## config.mk

```make
export PLATFORM = ihp-sg13g2
export DESIGN_NAME = ram_dma
export DESIGN_NICKNAME = d
export VERILOG_FILES = /design/src/rtl/ram_dma_pkg.sv /design/src/rtl/ram_dma.sv
export SDC_FILE = /design/constraint.sdc
export NUM_CORES = 1
export LEC_CHECK = 0
export CAP_MARGIN = 20
export CELL_PAD_IN_SITES_DETAIL_PLACEMENT = 0
export CELL_PAD_IN_SITES_GLOBAL_PLACEMENT = 1
export CORE_UTILIZATION = 40
export DETAILED_ROUTE_END_ITERATION = 6
export DONT_BUFFER_PORTS = 1
export PLACE_DENSITY = 0.81
export SYNTH_ARGS = -nofsm -noshare
export SYNTH_HDL_FRONTEND = slang
export SYNTH_SLANG_ARGS = --single-unit
```

## constraint.sdc

```tcl
create_clock -name clk -period 3.5 [get_ports clk]
set_clock_uncertainty 0.2 [all_clocks]
set_input_delay 0.7 -clock clk [delete_from_list [all_inputs] [get_ports clk]]
set_output_delay 0.7 -clock clk [all_outputs]
set_load 0.03 [all_outputs]
```

## src/rtl/ram_dma_pkg.sv

```systemverilog
// Shared types and constants for the RAM DMA engine: bus widths, mode
// encodings and the 2-bit FSM state encoding.
package ram_dma_pkg;

    localparam int ADDR_W = 32;
    localparam int WORD_W = 32;

    localparam logic DMA_MODE_COPY = 1'b0;
    localparam logic DMA_MODE_FILL = 1'b1;

    typedef enum logic [1:0] {
        DMA_IDLE = 2'd0,
        DMA_RD   = 2'd1,
        DMA_WR   = 2'd2,
        DMA_DONE = 2'd3
    } dma_state_e;

endpackage

```

## src/rtl/ram_dma.sv

```systemverilog
// Bus-initiator DMA: copies a byte-length region word by word, or fills a
// region with a constant word, through the data RAM's write/read ports.
module ram_dma
    import ram_dma_pkg::*;
#(
    parameter int LEN_W = 16
) (
    input  logic              clk,
    input  logic              rst_n,
    input  logic              start_i,
    input  logic              mode_i,
    input  logic [ADDR_W-1:0] src_addr_i,
    input  logic [ADDR_W-1:0] dst_addr_i,
    input  logic [LEN_W-1:0]  len_i,
    input  logic [WORD_W-1:0] fill_data_i,
    input  logic              bus_gnt_i,
    input  logic [WORD_W-1:0] r_data_i,
    output logic              busy_o,
    output logic              done_o,
    output logic              err_o,
    output logic              bus_req_o,
    output logic [ADDR_W-1:0] r_addr_o,
    output logic              w_en_o,
    output logic [ADDR_W-1:0] w_addr_o,
    output logic [WORD_W-1:0] w_data_o,
    output logic [3:0]        w_sel_o
);

    dma_state_e        state, next_state;
    logic [ADDR_W-1:0] src_ptr, dst_ptr;
    logic [LEN_W-1:0]  rem;
    logic              mode;
    logic [WORD_W-1:0] fill_word;
    logic [WORD_W-1:0] data_q;
    logic              err_flag;

    logic cfg_bad;
    logic last_word;

    function automatic logic [3:0] tail_mask(input logic [LEN_W-1:0] r);
        logic [3:0] m;
        if (r >= LEN_W'(4)) begin
            m = 4'b1111;
        end else begin
            case (r[1:0])
                2'd1:    m = 4'b0001;
                2'd2:    m = 4'b0011;
                2'd3:    m = 4'b0111;
                default: m = 4'b0000;
            endcase
        end
        return m;
    endfunction

    // Source alignment only matters for copy; fill never reads the RAM.
    assign cfg_bad   = ((mode_i == DMA_MODE_COPY) && (src_addr_i[1:0] != 2'b00)) ||
                       (dst_addr_i[1:0] != 2'b00);
    assign last_word = (rem <= LEN_W'(4));

    always_comb begin
        next_state = state;
        busy_o     = 1'b0;
        done_o     = 1'b0;
        err_o      = 1'b0;
        bus_req_o  = 1'b0;
        w_en_o     = 1'b0;
        w_data_o   = '0;
        w_sel_o    = 4'b0000;
        case (state)
            DMA_IDLE: begin
                if (start_i) begin
                    if (cfg_bad || (len_i == '0)) begin
                        next_state = DMA_DONE;
                    end else if (mode_i == DMA_MODE_COPY) begin
                        next_state = DMA_RD;
                    end else begin
                        next_state = DMA_WR;
                    end
                end
            end
            DMA_RD: begin
                busy_o    = 1'b1;
                bus_req_o = 1'b1;
                if (bus_gnt_i) begin
                    next_state = DMA_WR;
                end
            end
            DMA_WR: begin
                busy_o    = 1'b1;
                bus_req_o = 1'b1;
                w_en_o    = bus_gnt_i;
                w_data_o  = (mode == DMA_MODE_FILL) ? fill_word : data_q;
                w_sel_o   = tail_mask(rem);
                if (bus_gnt_i) begin
                    if (last_word) begin
                        next_state = DMA_DONE;
                    end else if (mode == DMA_MODE_COPY) begin
                        next_state = DMA_RD;
                    end
                end
            end
            DMA_DONE: begin
                busy_o     = 1'b1;
                done_o     = 1'b1;
                err_o      = err_flag;
                next_state = DMA_IDLE;
            end
            default: next_state = DMA_IDLE;
        endcase
    end

    // Pointers are visible in every state so the address buses stay registered.
    assign r_addr_o = src_ptr;
    assign w_addr_o = dst_ptr;

    always_ff @(posedge clk or negedge rst_n) begin
        if (!rst_n) begin
            state     <= DMA_IDLE;
            src_ptr   <= '0;
            dst_ptr   <= '0;
            rem       <= '0;
            mode      <= DMA_MODE_COPY;
            fill_word <= '0;
            data_q    <= '0;
            err_flag  <= 1'b0;
        end else begin
            state <= next_state;
            case (state)
                DMA_IDLE: begin
                    if (start_i) begin
                        src_ptr   <= src_addr_i;
                        dst_ptr   <= dst_addr_i;
                        rem       <= len_i;
                        mode      <= mode_i;
                        fill_word <= fill_data_i;
                        err_flag  <= cfg_bad;
                    end
                end
                DMA_RD: begin
                    if (bus_gnt_i) begin
                        data_q <= r_data_i;
                    end
                end
                DMA_WR: begin
                    if (bus_gnt_i) begin
                        dst_ptr <= dst_ptr + ADDR_W'(4);
                        if (mode == DMA_MODE_COPY) begin
                            src_ptr <= src_ptr + ADDR_W'(4);
                        end
                        rem <= last_word ? '0 : (rem - LEN_W'(4));
                    end
                end
                DMA_DONE: begin
                    err_flag <= 1'b0;
                end
                default: ;
            endcase
        end
    end

endmodule
```

## ihp-sg13g2_excerpts/config.mk

```make
# Excerpt of ihp-sg13g2/config.mk
# A value set with ?= is a default, which the design's own settings replace.
export DONT_USE_CELLS += \
sg13g2_lgcp_1 \
sg13g2_sighold \
sg13g2_slgcp_1 \
sg13g2_dfrbp_2
export MIN_ROUTING_LAYER    ?= Metal2
export MAX_ROUTING_LAYER    ?= Metal5
```

## ihp-sg13g2_excerpts/tech.lef

```lef
# Excerpt of ihp-sg13g2/lef/sg13g2_tech.lef
LAYER Metal1
  TYPE ROUTING ;
  DIRECTION HORIZONTAL ;
  PITCH 0.42 ;
  WIDTH 0.16 ;
END Metal1
LAYER Metal2
  TYPE ROUTING ;
  DIRECTION VERTICAL ;
  PITCH 0.48 ;
  WIDTH 0.20 ;
END Metal2
LAYER Metal3
  TYPE ROUTING ;
  DIRECTION HORIZONTAL ;
  PITCH 0.42 ;
  WIDTH 0.20 ;
END Metal3
LAYER Metal4
  TYPE ROUTING ;
  DIRECTION VERTICAL ;
  PITCH 0.48 ;
  WIDTH 0.20 ;
END Metal4
LAYER Metal5
  TYPE ROUTING ;
  DIRECTION HORIZONTAL ;
  PITCH 0.42 ;
  WIDTH 0.20 ;
END Metal5
# Excerpt of ihp-sg13g2/lef/sg13g2_stdcell.lef
SITE CoreSite
  CLASS CORE ;
  SIZE 0.48 BY 3.78 ;
END CoreSite
```

## ihp-sg13g2_excerpts/setRC.tcl

```tcl
# Excerpt of ihp-sg13g2/setRC.tcl
# kohm/um and pF/um, for estimates until the routed wires are extracted.
set_layer_rc -layer Metal2 -resistance 2.53519E-03 -capacitance 1.69121E-04
set_layer_rc -layer Metal3 -resistance 1.54329E-03 -capacitance 1.82832E-04
set_layer_rc -layer Metal4 -resistance 6.31424E-04 -capacitance 1.66454E-04
set_layer_rc -layer Metal5 -resistance 6.84051E-04 -capacitance 8.57431E-05
set_wire_rc -signal -resistance 2.07259E-03 -capacitance 1.73072E-04
set_wire_rc -clock -resistance 2.48603E-03 -capacitance 1.44812E-04
```

## ihp-sg13g2_excerpts/cells.lib

```liberty
/* Excerpt of the cell library that the flow read, with its values unchanged. Cells: for some kinds
   of gate, the type with the most total area after synthesis. Some cells of the worst setup path
   after layout are included. Some of that path's arcs have their delay table, in full. Where
   several tables fit an arc's edges, the slowest sets its delay; tables that set no delay on this
   path are left out. Everything else is left out. */
/* ihp-sg13g2/lib/sg13g2_stdcell_typ_1p20V_25C.lib */
library (sg13g2_stdcell_typ_1p20V_25C) {
  delay_model : table_lookup;
  capacitive_load_unit (1,pf);
  leakage_power_unit : "1pW";
  time_unit : "1ns";
  voltage_unit : "1V";
  input_threshold_pct_fall : 50;
  input_threshold_pct_rise : 50;
  nom_temperature : 25;
  nom_voltage : 1.2;
  output_threshold_pct_fall : 50;
  output_threshold_pct_rise : 50;
  slew_lower_threshold_pct_fall : 20;
  slew_lower_threshold_pct_rise : 20;
  slew_upper_threshold_pct_fall : 80;
  slew_upper_threshold_pct_rise : 80;
  operating_conditions (sg13g2_stdcell_typ_1p20V_25C) {
    process : 1;
    temperature : 25;
    voltage : 1.2;
  }
  lu_table_template (TIMING_DELAY_7x7ds1) {
    variable_1 : input_net_transition;
    variable_2 : total_output_net_capacitance;
  }
  cell (sg13g2_a21oi_1) {
    area : 9.072;
    cell_leakage_power : 114.477;
    pin (Y) {
      direction : "output";
      function : "!((A1*A2)+B1)";
      timing () {
        related_pin : "B1";
        timing_sense : negative_unate;
        timing_type : combinational;
        when : "(A1 * !A2)";
        cell_rise (TIMING_DELAY_7x7ds1) {
          index_1 ("0.0186, 0.0966, 0.174, 0.3294, 0.6408, 1.263, 2.5074");
          index_2 ("0.001, 0.0234, 0.039, 0.0648, 0.108, 0.18, 0.3");
          values ( \
            "0.0442518, 0.177882, 0.26846, 0.41776, 0.667508, 1.08338, 1.7764", \
            "0.0714742, 0.213119, 0.303945, 0.453705, 0.703854, 1.11994, 1.81422", \
            "0.0880628, 0.246723, 0.338496, 0.488213, 0.738568, 1.15557, 1.84807", \
            "0.110441, 0.306734, 0.407092, 0.56081, 0.811394, 1.22783, 1.92065", \
            "0.141166, 0.397947, 0.520893, 0.695059, 0.958079, 1.3774, 2.0701", \
            "0.181362, 0.523613, 0.681658, 0.900786, 1.2082, 1.66193, 2.36418", \
            "0.233712, 0.687653, 0.901985, 1.1898, 1.58521, 2.13159, 2.91669" \
          );
        }
      }
    }
    pin (A1) {
      direction : "input";
      capacitance : 0.00301392;
    }
    pin (A2) {
      direction : "input";
      capacitance : 0.00304949;
    }
    pin (B1) {
      direction : "input";
      capacitance : 0.00287829;
    }
  }
  cell (sg13g2_dfrbpq_1) {
    area : 48.9888;
    cell_leakage_power : 510.516;
    pin (Q) {
      direction : "output";
      function : "IQ";
      timing () {
        related_pin : "CLK";
        timing_sense : non_unate;
        timing_type : rising_edge;
        cell_rise (TIMING_DELAY_7x7ds1) {
          index_1 ("0.0186, 0.0966, 0.174, 0.3294, 0.6408, 1.263, 2.5074");
          index_2 ("0.001, 0.0234, 0.039, 0.0648, 0.108, 0.18, 0.3");
          values ( \
            "0.156312, 0.221556, 0.264872, 0.336742, 0.456284, 0.655461, 0.98727", \
            "0.193883, 0.259702, 0.303134, 0.374646, 0.494267, 0.693571, 1.02603", \
            "0.219552, 0.28525, 0.328671, 0.400172, 0.519756, 0.718981, 1.05283", \
            "0.258003, 0.323679, 0.367198, 0.438686, 0.558207, 0.75734, 1.0894", \
            "0.313349, 0.378983, 0.422406, 0.494019, 0.613563, 0.812697, 1.14462", \
            "0.389671, 0.455303, 0.498808, 0.570266, 0.689911, 0.889149, 1.22102", \
            "0.492522, 0.55849, 0.601935, 0.673454, 0.793027, 0.992345, 1.32417" \
          );
        }
      }
    }
    pin (CLK) {
      direction : "input";
      capacitance : 0.00276968;
    }
    pin (D) {
      direction : "input";
      capacitance : 0.00141962;
    }
    pin (RESET_B) {
      direction : "input";
      capacitance : 0.00508666;
    }
    ff (IQ,IQN) {
      clear : "RESET_B'";
      clocked_on : "CLK";
      next_state : "D";
    }
  }
  cell (sg13g2_mux2_1) {
    area : 18.144;
    cell_leakage_power : 246.339;
    pin (X) {
      direction : "output";
      function : "(!S*A0)+(S*A1)";
    }
    pin (A0) {
      direction : "input";
      capacitance : 0.00278055;
    }
    pin (A1) {
      direction : "input";
      capacitance : 0.00288461;
    }
    pin (S) {
      direction : "input";
      capacitance : 0.00505031;
    }
  }
  cell (sg13g2_nand2_1) {
    area : 7.2576;
    cell_leakage_power : 81.2456;
    pin (Y) {
      direction : "output";
      function : "!(A*B)";
    }
    pin (A) {
      direction : "input";
      capacitance : 0.00288593;
    }
    pin (B) {
      direction : "input";
      capacitance : 0.00297812;
    }
  }
  cell (sg13g2_o21ai_1) {
    area : 9.072;
    cell_leakage_power : 126.64;
    pin (Y) {
      direction : "output";
      function : "!((A1+A2)*B1)";
    }
    pin (A1) {
      direction : "input";
      capacitance : 0.00337155;
    }
    pin (A2) {
      direction : "input";
      capacitance : 0.0033406;
    }
    pin (B1) {
      direction : "input";
      capacitance : 0.00320963;
    }
  }
}
```

The excerpt's cells in the synthesized netlist
{ "synth_cells_by_type": {"columns": ["cell", "count", "total_area_um2"], "rows": [
  ["dfrbpq_1", 148, 7250.3],
  ["mux2_1", 69, 1251.9],
  ["a21oi_1", 87, 789.3],
  ["o21ai_1", 83, 753.0],
  ["nand2_1", 75, 544.3],
  ["other types (29)", 477, 4727.5],
  ["total", 939, 15316.3]
]} }

Slew, load and delay along the final worst setup path
With extracted wires. A load is pins plus wire; the timer also models wire resistance, so a delay can differ from the table's value at that load.
{ "layout_launch": {"kind": "register to output", "launch_clk_at_ns": 0.3634} }
{ "layout_path_arcs": {"columns": ["cell", "pins", "edges", "wire_delay_in_ns", "in_slew_ns", "fanout", "load_cap_pF", "arc_delay_ns", "t_out_ns"], "rows": [
  ["dfrbpq_1", "CLK to Q", "rise to rise", 0.0000, 0.0286, 7, 0.0244, 0.2291, 0.5925],
  ["nand2b_1", "B to Y", "rise to fall", 0.0003, 0.1050, 6, 0.0306, 0.2011, 0.7939],
  ["buf_1", "A to X", "fall to fall", 0.0007, 0.1856, 7, 0.0328, 0.1865, 0.9811],
  ["buf_1", "A to X", "fall to fall", 0.0007, 0.1083, 8, 0.0333, 0.1673, 1.1491],
  ["buf_1", "A to X", "fall to fall", 0.0002, 0.1090, 8, 0.0410, 0.1842, 1.3335],
  ["a21oi_1", "B1 to Y", "fall to rise", 0.0012, 0.1321, 1, 0.0383, 0.3151, 1.6499]
]} }
{ "layout_capture": {"t_arrival_ns": 1.6507, "t_required_ns": 2.6000, "slack_ns": 0.9493} }

==> flow_summary.toml <==
[setup_path]
crit_slowest_cell = "a21oi_1"
start_kind = "flip-flop"
path_max_fanout = 8
crit_chain = "nand2b_1, buf_1, buf_1, buf_1, a21oi_1"
max_stage_delay_ps = 320
worstSetupEndpointType = "output pin"
path_buf_inv = 3
cp_data_required_time_ps = 2600
timing_worst_setup_path_type = "reg -> out"
crit_top_cell = "buf_1"
cp.arrival_ps = 1650
crit_family = "buffers and inverters"

[timing]
final_hold_viol_count = 0
min_period_ps = 2550
rsz0062_at_grt = "no"
tns_ps = 0
setup_slack_ps = 949
tightestPinTransition_ps = 621
whs_ps = 109
relSlewSlack_pct = 75.3
fin_crit_sh_pct = 72.9
fanout_violations = 1
drv_slew = 0
setup_viol = 0
fmax_ghz = 0.392

[final_layout]
antenna_cells = 0
area_growth_pct = 8.99
num-fill-cells = 2256
final_util_pct = 44.3
fin_nets = 1132
drive_gt1_share_pct = 6.24

[route]
detail-route-antenna-nets = 0
routedWlPerCell_um = 37.6
vias_per_cell = 7.13
wl_um = 37300
dr.pass1.iters = 4
drc_errors = 0
drt-initial-drc-count = 515
routed-via-count = 7082

[logic_synthesis]
syn_inst = 939
synth_top_area_share_pct = 47.3
synth.area.top_cells = "dfrbpq_1 47%, mux2_1 8.2%, a21oi_1 5.2%, o21ai_1 4.9%, nand2_1 3.6%"
synth_area_um2 = 15300
ys_ff_latch = 148
synth_cell_types = 34
synth-main-ff-cell = "dfrbpq_1"
syn_avg_cell_area_um2 = 16.3
yosys.area.top_type = "dfrbpq_1"
syn-num-nets = 1088
yosys_warnings = 1
synth_seq_area_share_pct = 47.3

[clock_tree]
cts_resized = 0
cts_tree = "built"
clock_path_buffers = 3
postCtsHoldBufs = 0
numCtsBuffers = 49
postCtsSetupBuffers = 0
clk_latency_ps = 370
clk_pin_slew_ps = 30
cts_sinks = 148
htree_levels = 5
clockRootBuffer = "buf_8"

[global_route]
antenna_found_initial = 0
grt_max_degree = 149
grt_pass1_wl_um = 55800
grt_use_total_pct = 9.22
grt_pass1_vias = 7175
grt.overflow.total = 0

[floorplan]
die_area_um2 = 53200
io_pins = 254
start_util_pct = 40.7
rows = 51
taps = 0
dieWidth_um = 231
core_um2 = 37700
dieHeight_um = 231

[placement]
dp_slack_ps = 1070
io_buffers = 0
dp_hpwl_um = 28300
gp_congestion = 0.587

[hold_path]
hold_class = "reg -> reg"

[pwr]
ir_drop_mv = 6.28
power.density_nw_per_um2 = 515
p_total_mw = 8.59
p_leak_nw = 1400

[run_status]
run_status = "finished, violations left"
violations = "fanout limit"

[flow_run]
maxCapViolCount = 0
[synth_stat cells (2+ instances only)]
master / instances
a21o_1: 18
a21oi_1: 87
a221oi_1: 17
a22oi_1: 22
and2_1: 17
and3_1: 25
and4_1: 10
buf_1: 56
buf_2: 27
buf_4: 6
buf_8: 3
dfrbpq_1: 148
inv_1: 31
mux2_1: 69
nand2_1: 75
nand2b_1: 47
nand3_1: 49
nand3b_1: 9
nand4_1: 31
nor2_1: 47
nor2b_1: 2
nor3_1: 22
nor4_1: 11
nor4_2: 7
o21ai_1: 83
or2_1: 3
or3_1: 6
or4_1: 5
[state kept, by name, indices dropped and copies added (netlist names)]
name,count
rem,16
mode,1
r_addr_o,32
err_flag,1
w_addr_o,32
data_q,32
state,2
fill_word,32
[worst paths after layout]
check                      depth (start not counted)                   endpoint                     start  slack (ps)
max                                                5               w_data_o[22]      state[1]$_DFFE_PN0P_         950
min                                                2       err_flag$_DFFE_PN0P_      err_flag$_DFFE_PN0P_         110
max reg2reg                                        6   r_addr_o[27]$_DFFE_PN0P_  r_addr_o[10]$_DFFE_PN0P_        1400
min reg2reg                                        2       err_flag$_DFFE_PN0P_      err_flag$_DFFE_PN0P_         110
max in group asynchronous                          0  fill_word[30]$_DFFE_PN0P_                     rst_n        2700
min in group asynchronous                          0   r_addr_o[14]$_DFFE_PN0P_                     rst_n         240
[placed cells by master (no fill, tap or decap), types with 11 or more instances in the layout]
cell / n
a22oi_1: 22
and2_1: 17
o21ai_1: 83
inv_1: 43
buf_16: 16
mux2_1: 69
buf_1: 85
buf_8: 33
nor4_1: 11
and3_1: 25
nand2b_1: 47
a221oi_1: 17
nor2_1: 47
nand2_1: 75
a21o_1: 18
nand3_1: 49
nor3_1: 22
nand4_1: 31
a21oi_1: 87
dfrbpq_1: 148
[layer usage]
layer   track usage [%]  wire [µm]
Metal2             21.0      17600
Metal5                0         10
Metal4            0.195       1210
Metal3             16.1      18500
[cell type report]
class | count | area, µm² | area share [%]
clock buffer | 49 | 1500 | 9.01
clock inverter | 12 | 65.3 | 0.391
inverter | 31 | 169 | 1.01
multi-input combinational | 668 | 7090 | 42.5
sequential | 148 | 7250 | 43.4
timing repair buffer | 85 | 617 | 3.70
[cell families (layout without fill, tap and decap cells)]
| family | count (synthesis) | count (layout) | synth area share [%] |
|---|---|---|---|
| flip-flops | 148 | 148 | 47.3 |
| multiplexers | 70 | 70 | 8.30 |
| AO/OA/AOI/OAI | 228 | 228 | 14.8 |
| AND/OR/NAND/NOR | 370 | 370 | 23.1 |
| buffers and inverters | 123 | 177 | 6.39 |
[worst reg2reg max path, delay by kind of cell, from the launching register on]
| family | cells | stage delay [ps] |
|---|---|---|
| buf+inv | 1 | 240 |
| simple gates | 5 | 1200 |
| flops | 1 | 320 |
[where the power goes]
group	internal, mW	switching, mW
Clock	1.36	0.625
Sequential	3.45	0.860
Combinational	0.901	1.39
Total	5.72	2.87
[through the flow]
stage / area (µm²) / std cells
finish: 16700 / 993
global route: 16700 / 993
CTS: 16700 / 993
detailed placement: 15100 / 932
global placement: 15100 / 932
floorplan: 15300 / 939
(Power assumes the default switching activity.)
